--- src/rtl/tail_light_sequencer_if.sv ---
// Switch-side requests and PWM-bank duty outputs of the tail-light sequencer.
interface tail_light_sequencer_if #(
  parameter int unsigned DUTY_W = 8
);
  logic                  step_tick;
  logic                  left;
  logic                  right;
  logic                  hazard;
  logic                  brake;
  logic [6*DUTY_W-1:0]   duty;
  logic                  busy;
  logic [1:0]            active_side;

  // Request source: drives strobes/levels, observes lamp duties.
  modport master (
    output step_tick, left, right, hazard, brake,
    input  duty, busy, active_side
  );

  // Sequencer: consumes requests, owns the duty registers.
  modport slave (
    input  step_tick, left, right, hazard, brake,
    output duty, busy, active_side
  );
endinterface

--- src/rtl/tail_light_sequencer.sv ---
// Sequences six PWM tail lamps (0..2 right, 3..5 left; inner to outer) for turn/hazard
// requests, ramping in quarter-brightness steps on each step_tick, with a brake overlay
// on lamps that are not part of the running sequence.
module tail_light_sequencer #(
  parameter int unsigned       DUTY_W     = 8,
  parameter int unsigned       GAP_STEPS  = 4,
  parameter logic [DUTY_W-1:0] BRAKE_DUTY = 8'h80
) (
  input  logic                   clk,
  input  logic                   reset,
  tail_light_sequencer_if.slave  bus
);

  localparam int unsigned GapW         = $clog2(GAP_STEPS) + 1;
  localparam int unsigned LampsPerSide = 3;
  localparam int unsigned NumLamps     = 2 * LampsPerSide;
  localparam logic [3:0]  LastStep     = 4'd11;
  localparam logic [GapW-1:0] LastGap  = GapW'(GAP_STEPS - 1);

  typedef enum logic [1:0] {
    StIdle,
    StRamp,
    StGap
  } state_e;

  state_e                     state_q, state_d;
  logic [3:0]                 step_q, step_d;
  logic [GapW-1:0]            gap_q, gap_d;
  logic [1:0]                 side_q, side_d;
  logic [NumLamps*DUTY_W-1:0] duty_q, duty_d;
  logic                       busy_q, busy_d;

  // Duty of lamp 'lamp' (0 inner .. 2 outer) on a sequenced side at ramp step k.
  function automatic logic [DUTY_W-1:0] ramp_level(input logic [3:0] k,
                                                   input int unsigned lamp);
    int unsigned idx;
    int unsigned phase;
    logic [DUTY_W-1:0] lvl;
    idx   = {28'd0, k} >> 2;
    phase = {28'd0, k} & 32'd3;
    if (lamp < idx) begin
      lvl = '1;
    end else if (lamp == idx) begin
      if (phase == 32'd3) begin
        lvl = '1;
      end else begin
        lvl = DUTY_W'((phase + 32'd1) << (DUTY_W - 2));
      end
    end else begin
      lvl = '0;
    end
    return lvl;
  endfunction

  // Sequence control: request arbitration in IDLE, ramp/gap counting on step ticks.
  always_comb begin
    state_d = state_q;
    step_d  = step_q;
    gap_d   = gap_q;
    side_d  = side_q;
    unique case (state_q)
      StIdle: begin
        if (bus.step_tick) begin
          if (bus.hazard) begin
            side_d  = 2'b11;
            step_d  = 4'd0;
            state_d = StRamp;
          end else if (bus.left ^ bus.right) begin
            // Both turn levels together without hazard is not a request.
            side_d  = {bus.left, bus.right};
            step_d  = 4'd0;
            state_d = StRamp;
          end
        end
      end
      StRamp: begin
        // Requests are not sampled here; a started sequence always completes.
        if (bus.step_tick) begin
          if (step_q == LastStep) begin
            gap_d   = '0;
            step_d  = 4'd0;
            state_d = StGap;
          end else begin
            step_d = step_q + 4'd1;
          end
        end
      end
      StGap: begin
        if (bus.step_tick) begin
          if (gap_q == LastGap) begin
            gap_d   = '0;
            side_d  = 2'b00;
            state_d = StIdle;
          end else begin
            gap_d = gap_q + GapW'(1);
          end
        end
      end
      default: begin
        state_d = StIdle;
        step_d  = 4'd0;
        gap_d   = '0;
        side_d  = 2'b00;
      end
    endcase
  end

  // Lamp duties from the next sequence state so lamps change on the same edge as the state.
  always_comb begin
    duty_d = '0;
    busy_d = (state_d != StIdle);
    for (int i = 0; i < NumLamps; i++) begin
      if (side_d[i / LampsPerSide] && (state_d == StRamp)) begin
        duty_d[i*DUTY_W +: DUTY_W] = ramp_level(step_d, i % LampsPerSide);
      end else if (side_d[i / LampsPerSide] && (state_d == StGap)) begin
        duty_d[i*DUTY_W +: DUTY_W] = '0;
      end else if (bus.brake) begin
        duty_d[i*DUTY_W +: DUTY_W] = BRAKE_DUTY;
      end else begin
        duty_d[i*DUTY_W +: DUTY_W] = '0;
      end
    end
  end

  // State and registered outputs; reset aborts any sequence immediately.
  always_ff @(posedge clk or negedge reset) begin
    if (!reset) begin
      state_q <= StIdle;
      step_q  <= 4'd0;
      gap_q   <= '0;
      side_q  <= 2'b00;
      duty_q  <= '0;
      busy_q  <= 1'b0;
    end else begin
      state_q <= state_d;
      step_q  <= step_d;
      gap_q   <= gap_d;
      side_q  <= side_d;
      duty_q  <= duty_d;
      busy_q  <= busy_d;
    end
  end

  assign bus.duty        = duty_q;
  assign bus.busy        = busy_q;
  assign bus.active_side = side_q;

endmodule

--- src/flat_wrapper.sv ---
// flat-port wrapper written by rule: the top's interface ports become plain ports
module tail_light_sequencer_flat 
#(
  parameter int unsigned       DUTY_W     = 8,
  parameter int unsigned       GAP_STEPS  = 4,
  parameter logic [DUTY_W-1:0] BRAKE_DUTY = 8'h80
)
  (clk, reset, bus_step_tick, bus_left, bus_right, bus_hazard, bus_brake, bus_duty, bus_busy, bus_active_side);
  tail_light_sequencer_if #(.DUTY_W(DUTY_W)) bus_i ();
  input  logic clk;
  input  logic reset;
  input wire logic [$bits(bus_i.step_tick)-1:0] bus_step_tick;
  input wire logic [$bits(bus_i.left)-1:0] bus_left;
  input wire logic [$bits(bus_i.right)-1:0] bus_right;
  input wire logic [$bits(bus_i.hazard)-1:0] bus_hazard;
  input wire logic [$bits(bus_i.brake)-1:0] bus_brake;
  output wire logic [$bits(bus_i.duty)-1:0] bus_duty;
  output wire logic [$bits(bus_i.busy)-1:0] bus_busy;
  output wire logic [$bits(bus_i.active_side)-1:0] bus_active_side;
  assign bus_i.step_tick = bus_step_tick;
  assign bus_i.left = bus_left;
  assign bus_i.right = bus_right;
  assign bus_i.hazard = bus_hazard;
  assign bus_i.brake = bus_brake;
  assign bus_duty = bus_i.duty;
  assign bus_busy = bus_i.busy;
  assign bus_active_side = bus_i.active_side;
  tail_light_sequencer #(.DUTY_W(DUTY_W), .GAP_STEPS(GAP_STEPS), .BRAKE_DUTY(BRAKE_DUTY)) u_core (.clk(clk), .reset(reset), .bus(bus_i));
endmodule
--- config.mk ---
export PLATFORM = asap7
export DESIGN_NAME = tail_light_sequencer_flat
export DESIGN_NICKNAME = d
export VERILOG_FILES = /design/src/rtl/tail_light_sequencer_if.sv /design/src/rtl/tail_light_sequencer.sv /design/src/flat_wrapper.sv
export SDC_FILE = /design/constraint.sdc
export NUM_CORES = 1
export LEC_CHECK = 0
export ABC_AREA = 1
export BUFFER_PORTS_ARGS = -buffer_cell BUFx2_ASAP7_75t_R
export CORE_ASPECT_RATIO = 1.2
export CORE_MARGIN = 1.5
export CORE_UTILIZATION = 30
export CORNER = TC
export CTS_CLUSTER_DIAMETER = 5
export CTS_CLUSTER_SIZE = 10
export DETAILED_ROUTE_END_ITERATION = 10
export PLACE_DENSITY = 0.52
export SYNTH_ARGS = -nofsm -noshare
export SYNTH_HDL_FRONTEND = slang
export SYNTH_SLANG_ARGS = --single-unit
--- constraint.sdc ---
# times in ps, capacitances in fF
create_clock -name clk -period 277 [get_ports clk]
set_input_delay 41.55 -clock clk [delete_from_list [all_inputs] [get_ports clk]]
set_output_delay 41.55 -clock clk [all_outputs]
set_load 1 [all_outputs]
Yosys cells after proc, flatten, opt, wreduce, memory -nomap -nowiden:

Index checks and enable logic that the tools add are counted.

* output and inout bits: 51
* register bits: 60
* input bits: 7
* word-level logic and storage cells: 75

* eq/ne operators: 12
* bitwise operators: 2
* multiplexer cells: 41
* add/subtract/negate cells: 3
* reductions and logical operators: 8
* $lt $le $gt $ge: 3

Operator list (count)
* 8-bit two-way mux: 16
* 32-bit zero test: 1
* 2-bit two-way mux: 12
* 4-bit two-way mux: 5
* 3-bit two-way mux: 4
* 2-bit one-hot mux with 3 select lines: 2
* 4-bit one-hot mux with 3 select lines: 1
* 3-bit one-hot mux with 3 select lines: 1
* 2-bit == test, second input constant: 3
* 4-bit by 1-bit adder with 4-bit output, second input constant: 1
* 2-bit by 1-bit == test with 1-bit output, second input constant: 2
* 4-bit == test, second input constant: 1
* 1-bit logical AND: 4
* 1-bit by 2-bit less-than comparator with 1-bit output, first input constant: 2
* 2-bit != test, second input constant: 2
* 4-bit AND reduction: 1
* 3-bit by 1-bit adder with 3-bit output, second input constant: 1
* 3-bit by 2-bit == test with 1-bit output, second input constant: 1
* 2-bit by 1-bit adder with 2-bit output, second input constant: 1
* 1-bit by 2-bit == test with 1-bit output, first input constant: 1
* 2-bit == test, first input constant: 1
* 2-bit zero test: 1
* 2-bit less-than comparator, first input constant: 1
* 2-bit by 1-bit != test with 1-bit output, second input constant: 1
* other kinds (3): 3

Longest topological paths before layout:

Gate-level depths: netlist (run 1).

* depth after elaboration: 10
* mapped depth: 9
* mapped depth without buffers: 9

Least setup slack after synthesis (run 1):

Ideal clock, no wire load.

* path type: reg-to-reg
* from: register u_core.state_q[0]
* to: register u_core.duty_q[7] (netlist: u_core.bus.duty[7])
* data required time: 252.4 ps
* arrival time: 263.4 ps
* buffers on the path: 0
* slack: -11.0 ps
* stages on the path, launching flop included: 9
* period minus slack after synthesis: 288.0 ps
* setup time: 24.6 ps
* cell sequence: DFFASRHQNx1 > INVx3 > NAND2x1 > NOR2x1 > AO21x1 > OAI21x1 > NAND2x2 > NOR2x1 > OAI21x1

* longest elaborated chain between the ends: 8
* elaborated cells on any way between the ends: 26
* those cells by class: 1 x add/sub; 1 x order compare; 5 x eq/ne; 15 x mux; 4 x reduce/logical

RTL lines
* start, declared: RTL line tail_light_sequencer.sv:26 `state_e state_q, state_d;`
* start signal, assigned: RTL line tail_light_sequencer.sv:128 `state_q <= StIdle;`
* start signal, assigned: RTL line tail_light_sequencer.sv:135 `state_q <= state_d;`
* branches (longest 7 deep; another with 2-bit by 1-bit adder with 2-bit output)
* 8-bit two-way mux (*): RTL line tail_light_sequencer.sv:113 `if (side_d[i / LampsPerSide] && (state_d == StRamp)) begin`
* net u_core.duty_d[7]: RTL line tail_light_sequencer.sv:30 `logic [NumLamps*DUTY_W-1:0] duty_q, duty_d;`
* end signal, assigned: RTL line tail_light_sequencer.sv:139 `duty_q <= duty_d;`
* end, declared: RTL line tail_light_sequencer.sv:30

Mark *: on every way through the listed nets, which the timed path passes.
A chain may end at the register's enable or synchronous reset.

Worst setup path after layout (run 1):

Same ends and word-level chain as after synthesis.

==> summary.md, run 1 <==
| Metric | Value |
|---|---|
| Worst slack, placed | `-4.81 ps` |
| Most used cell, CP | `OAI21x1` |
| Hold Buf Count CTS | `0` |
| CTS root buf | `BUFx2` |
| Final hold violation count | `0` |
| Worst VDD drop | `4540 uV` |
| Diodes inserted | `0` |
| Drt pass-1 iters | `2` |
| Worst Setup Path Type | `reg2reg` |
| Fmax | `3.66 GHz` |
| Register bit count reported by yosys | `30` |
| Critical Path Fanout Max | `6` |
| WP data required | `311 ps` |
| Dpl cells | `342` |
| Final worst setup slack | `3.93 ps` |
| Fin. max-slew vios | `0` |
| P&R area growth vs syn | `29.2%` |
| Delay-heaviest family, CP | `flip-flops` |
| CP bufs+invs | `1` |
| Switching Share | `46.0%` |
| Period Utilization, post-route | `98.6%` |
| Commonest cells after routing, fill and taps aside | `BUFx2 (62), INVx1 (37), DFFASRHQNx1 (30), TIEHIx1 (30), OAI21x1 (23)` |
| Routed wire per std cell | `1.41 um` |
| Min Tclk post-route | `273 ps` |
| ANT nets after route | `0` |
| Max transition margin | `58.6%` |
| Final setup viols | `0` |
| Die X | `11.6 um` |
| Layout Cells excl Fill | `354` |
| CTS Buf Count | `5` |
| Vias | `1,718` |
| Share of cells above drive strength 1 | `40.4%` |
| Leak pwr | `24.2 nW` |
| Yosys warns | `1` |
| RSZ-0062 raised after global routing | `yes` |
| Initial core utilization | `30.9%` |
| P_sw | `0.369 mW` |
| Nets | `286` |
| Synthesized instance count | `204` |
| Sequential power share | `25.7%` |
| CTS tree | `done` |
| DP Area | `32.5 um2` |
| Post-Route Skew | `4.35 ps` |
| Pin count of the biggest net entering global routing | `31` |
| CP max-delay cell | `DFFASRHQNx1` |
| H-Tree Depth | `2` |
| Drt initial violations | `20` |
| I/O pin total | `58` |
| Combinational Power Share | `62.7%` |
| Synth cell types | `24` |
| Setup TNS | `0 ps` |
| Die Span Y | `13.3 um` |
| Sequential area share after synthesis | `43.1%` |
| GRT Total Usage | `4.09%` |
| Commonest non-fill, non-tap cell in the layout | `BUFx2` |
| Clk Latency, worst-skew pair | `51 ps` |
| Core area | `85.2 um2` |
| WP data arrival | `307 ps` |
| HPWL after detailed placement | `416 um` |
| Internal power | `0.434 mW` |
| Clock buffer depth | `2` |
| Number of max-cap violations | `0` |
| Vias in the first global route | `1,660` |
| Final instance area | `34.1 um2` |
| Post-Syn Area per Cell | `0.129 um2` |
| Via density per instance | `4.85` |
| Clock Power Share | `11.6%` |
| DRC | `0` |
| Core Rows | `37` |
| Crit path launch type | `flop` |
| Slowest stage delay, CP | `86 ps` |
| Sink Count | `30` |
| Worst hold slack | `6.33 ps` |
| Min-delay worst type | `in2async` |
| Slew at the pin closest to its max-slew limit | `132 ps` |
| Die ar. | `153 um2` |
| Cell Pwr Density | `23,600 mW/mm2` |
| CP Capture Type | `flop` |
| Critical-path cell list | `BUFx3 -> NOR2x2 -> AOI21x1 -> OAI21x1 -> OAI21x1 -> NAND2x2 -> NOR2x1 -> OAI21x1` |
| First-pass GRT wire length | `806 um` |
| Reg clk slew, reported paths | `31 ps` |
| GPL Wtd Cong | `0.501` |
| Final wirelength | `499 um` |
| Netlist Area Pre-Place | `26.4 um2` |
| Status | `complete, no violations` |
| Remaining Overflow, GRT | `0` |
| IO buf count | `57` |
[path summary, 6_finish.rpt]
check	cells after the start	slack, ps	endpoint	from
setup / recovery	8	4	u_core.bus.duty[7]	u_core.state_q[0]
hold / removal	1	6	u_core.bus.duty[39]	reset
setup reg to reg	8	4	u_core.bus.duty[7]	u_core.state_q[0]
hold reg to reg	1	58	u_core.gap_q[2]	u_core.gap_q[2]
max in group asynchronous	1	238	u_core.state_q[0]	reset
min in group clk	3	9	u_core.bus.duty[15]	bus_brake
[synth_stat cells]
| cell type | instances | area, um2 |
|---|---|---|
| INVx1 | 38 | 1.66 |
| BUFx2 | 30 | 2.19 |
| DFFASRHQNx1 | 30 | 11.4 |
| OAI21x1 | 23 | 2.68 |
| NOR2x1 | 18 | 1.57 |
| NAND2x1 | 14 | 1.22 |
| AOI21x1 | 12 | 1.40 |
| AND2x2 | 6 | 0.525 |
| OA21x2 | 6 | 0.612 |
| AO21x1 | 4 | 0.350 |
| INVx2 | 4 | 0.233 |
| NAND2x2 | 3 | 0.437 |
| INVx3 | 2 | 0.146 |
| NAND3x1 | 2 | 0.321 |
| NOR2x2 | 2 | 0.292 |
| XOR2x2 | 2 | 0.321 |
| AND2x4 | 1 | 0.146 |
| AND3x1 | 1 | 0.0875 |
| BUFx12f | 1 | 0.262 |
| INVx4 | 1 | 0.0875 |
| INVx5 | 1 | 0.102 |
| NOR3x1 | 1 | 0.160 |
| OAI22x1 | 1 | 0.146 |
| TIEHIx1 | 1 | 0.0437 |
[sequential cells by signal, indices dropped and copies added, names as in the netlist]
| name | flops |
|---|---|
| u_core.bus.duty | 18 |
| u_core.state_q | 2 |
| u_core.gap_q | 3 |
| u_core.bus.active_side | 2 |
| u_core.bus.busy | 1 |
| u_core.step_q | 4 |
[cells by family after synthesis]
family	synth area share (%)
AND/OR/NAND/NOR	18.1
flip-flops	43.1
other	0.166
buffers and inverters	17.7
AO/OA/AOI/OAI	19.7
XOR/XNOR	1.22
[layout make-up]
class	count	area [um2]
sequential	30	11.4
timing repair buffer	70	5.41
clock buffer	7	0.744
multi-input combinational	96	10.7
inverter	46	2.30
fill	477	51.2
tie	30	1.31
tap	74	2.16
clock inverter	1	0.0875
[through the flow]
step / util (%) / power (mW)
after CTS: 39.4 / 0.791
after detailed placement: 38.1 / 0.694
after floorplan: - / 0.584
after global routing: 40.0 / 0.847
after global placement: 38.1 / 0.693
final: 40.0 / 0.804
[timing repair]
item | in CTS | in global routing
pin swaps | 0 | 6
resized for setup | 2 | 9
setup buffers | 2 | 2
endpoints found under the setup margin | 16 | 18
[power groups by stage]
stage	clock network [mW]	registers (mW)	logic [mW]
2_1_floorplan	0	0.212	0.372
4_1_cts	0.0958	0.207	0.488
3_5_place_dp	0	0.212	0.482
5_1_grt	0.100	0.209	0.537
3_3_place_gp	0	0.212	0.481
6_report	0.0934	0.206	0.504
[per-layer routing]
| metal | GRT usage [%] | up-vias | part of all wire (%) | wire [um] |
|---|---|---|---|---|
| M2 | 8.84 | 897 | 40 | 198 |
| M6 | 0 | 0 | 0 | 0 |
| M4 | 1.40 | 30 | 7.6 | 38 |
| M5 | 1.98 | 0 | 5.2 | 26 |
| M7 | 0 | - | 0 | 0 |
| M3 | 7.84 | 87 | 47 | 236 |
| M1 | - | 704 | - | - |
Power figures use the tool's default switching activity.
==> run 2, diff against run 1 <==
BUFFER_PORTS_ARGS = default   (was -buffer_cell BUFx2_ASAP7_75t_R)
CORE_ASPECT_RATIO = 1.5   (was 1.2)
DONT_BUFFER_PORTS = 1   (was default)
PLACE_DENSITY = 0.46   (was 0.52)
==> run 2 against run 1 <==
Net effect:
- final area shrank 12%
- setup slack improved by 3.5 ps
- register-to-register slack better by 3 ps
- routed wire length decreased by 4.6%
- critical path depth is the same
- global-route usage down 0.064 points
- largest cell class unchanged
- die area grew 0.60%
- clock skew down 2.2 ps
- critical path type unchanged
==> summary.md, run 2 (same netlist as run 1, synthesis figures left out) <==
| Metric | Value |
|---|---|
| Reg clk slew, reported paths | `19 ps (-13 ps)` |
| P&R area growth vs syn | `13.4%` |
| Cell Pwr Density | `24,100 mW/mm2 (+1.9%)` |
| Pin count of the biggest net entering global routing | `31 (unchanged)` |
| Min-delay worst type | `in2reg` |
| DP Area | `28.7 um2 (-12%)` |
| Min Tclk post-route | `270 ps (-3.50 ps)` |
| I/O pin total | `58 (unchanged)` |
| Drt pass-1 iters | `3 (+1)` |
| CP Capture Type | `flop` |
| Critical Path Fanout Max | `6 (unchanged)` |
| Clk Latency, worst-skew pair | `53 ps (+3 ps)` |
| DRC | `0 (unchanged)` |
| Slowest stage delay, CP | `78 ps (-8 ps)` |
| Nets | `231 (-19%)` |
| Most used cell, CP | `OAI21x1` |
| Initial core utilization | `30.5% (-0.40 points)` |
| CP bufs+invs | `1 (unchanged)` |
| Core area | `86.3 um2 (+1.3%)` |
| RSZ-0062 raised after global routing | `yes` |
| Die Span Y | `14.5 um (+9.1%)` |
| CTS root buf | `BUFx4` |
| Critical-path cell list | `INVx2 -> NOR2x2 -> AOI21x1 -> OAI21x1 -> OAI21x1 -> NAND2x2 -> NOR2x1 -> OAI21x1` |
| Via density per instance | `4.84 (-0.26%)` |
| Worst slack, placed | `-0.950 ps (+3.87 ps)` |
| GRT Total Usage | `4.02% (-0.064 points)` |
| Remaining Overflow, GRT | `0 (unchanged)` |
| Leak pwr | `18.2 nW (-25%)` |
| Routed wire per std cell | `1.55 um (+10%)` |
| CTS tree | `done` |
| Diodes inserted | `0 (unchanged)` |
| Die X | `10.7 um (-7.8%)` |
| Post-Route Skew | `2.12 ps (-2.23 ps)` |
| Commonest cells after routing, fill and taps aside | `INVx1 (38), DFFASRHQNx1 (30), TIEHIx1 (30)` |
| Die ar. | `154 um2 (+0.60%)` |
| CTS Buf Count | `5 (unchanged)` |
| GPL Wtd Cong | `0.503 (+0.36%)` |
| Period Utilization, post-route | `97.3% (-1.3 points)` |
| Final instance area | `29.9 um2 (-12%)` |
| Max FFs per register | `18 (unchanged)` |
| Vias in the first global route | `1,493 (-10%)` |
| ANT nets after route | `0 (unchanged)` |
| CP max-delay cell | `DFFASRHQNx1` |
| Final setup viols | `0 (unchanged)` |
| WP data required | `313 ps (+2 ps)` |
| Drt initial violations | `29 (+45%)` |
| Core Rows | `42 (+14%)` |
| Clock buffer depth | `2 (unchanged)` |
| Max transition margin | `55.6% (-3.1 points)` |
| First-pass GRT wire length | `744 um (-7.7%)` |
| H-Tree Depth | `2 (unchanged)` |
| Final hold violation count | `0 (unchanged)` |
| Vias | `1,486 (-14%)` |
| IO buf count | `0 (-100%)` |
| Share of cells above drive strength 1 | `22.9% (-17 points)` |
| Worst Setup Path Type | `reg2reg` |
| Final wirelength | `476 um (-4.6%)` |
| Number of max-cap violations | `0 (unchanged)` |
| Final worst setup slack | `7.43 ps (+3.50 ps)` |
| Sink Count | `30 (unchanged)` |
| Delay-heaviest family, CP | `flip-flops` |
| Fin. max-slew vios | `0 (unchanged)` |
| Status | `complete, no violations` |
| Crit path launch type | `flop` |
| HPWL after detailed placement | `393 um (-5.6%)` |
| Slew at the pin closest to its max-slew limit | `142 ps (+9.84 ps)` |
| Worst VDD drop | `4270 uV (-5.9%)` |
| WP data arrival | `305 ps (about the same)` |
| Commonest non-fill, non-tap cell in the layout | `INVx1` |
| Fmax | `3.71 GHz (+1.3%)` |
run 2: cell types whose count changed in the layout (fill, tap and decap cells not counted), moves of 2 or more:
cell     delta
BUFx4       +5
BUFx2      -60
INVx4       -2
NOR2x2      -2
NAND2x2     -2
NAND2x1     +2
NOR2x1      +2
run 2: cell type report:
cell class | count | area (um2)
fill | 462 | 56.4
sequential | 30 | 11.4
multi-input combinational | 96 | 10.5
tap | 84 | 2.45
inverter | 46 | 2.25
timing repair buffer | 15 | 1.40
tie | 30 | 1.31
clock buffer | 6 | 0.685
run 2: what timing repair did:
action                                  in CTS  in global routing
hold buffers                                 2                  0
setup buffers                                0                  2
resized for setup                            1                  4
hold endpoints to repair                    36                  0
endpoints found under the setup margin      11                 18
pin swaps                                    3                  6
run 2: metal layers:
metal	routed length [um]	track usage (%)	part of all wire (%)	vias up
M1	-	-	-	592
M2	131	5.73	28	785
M3	284	9.81	60	54
M4	28	1.59	5.9	55
M5	32	2.16	6.7	0
M6	0	0	0	0
M7	0	0	0	-
run 2: path summary, 6_finish.rpt:
kind	start	end	slack (ps)	cells after the start
worst min-delay path	bus_step_tick	u_core.state_q[0]	4	3
min in group asynchronous	reset	u_core.gap_q[2]	8	1
worst max-delay path	u_core.state_q[1]	u_core.bus.duty[7]	7	8
max in group asynchronous	reset	u_core.step_q[0]	237	1
worst min register to register	u_core.gap_q[2]	u_core.gap_q[2]	61	1
worst max register to register	u_core.state_q[1]	u_core.bus.duty[7]	7	8
run 2: tightest hold or removal path, cell delays in order:
cell	delay (ps)
INVx4	5
OAI21x1	14
NAND2x2	11
run 2: per-stage QoR:
stage | setup TNS (ps) | instances | util, % | total power, mW | hold WS [ps]
5_1_grt | -58.0 | 307 | 34.7 | 0.758 | 2.03
3_5_place_dp | -1.41 | 297 | 33.3 | 0.628 | 21.1
4_1_cts | -0.0324 | 305 | 34.2 | 0.719 | 1.54
3_3_place_gp | -2.99 | 297 | 33.3 | 0.628 | 21.3
2_1_floorplan | -22.3 | 233 | - | 0.584 | 20.4
6_report | 0 | 307 | 34.7 | 0.720 | 4.20
run 2: report_power, final:
| part | switching (mW) | internal, mW | total (mW) |
|---|---|---|---|
| Clock | 0.0420 | 0.0447 | 0.0866 |
| Sequential | 0.0216 | 0.183 | 0.204 |
| Combinational | 0.276 | 0.153 | 0.429 |
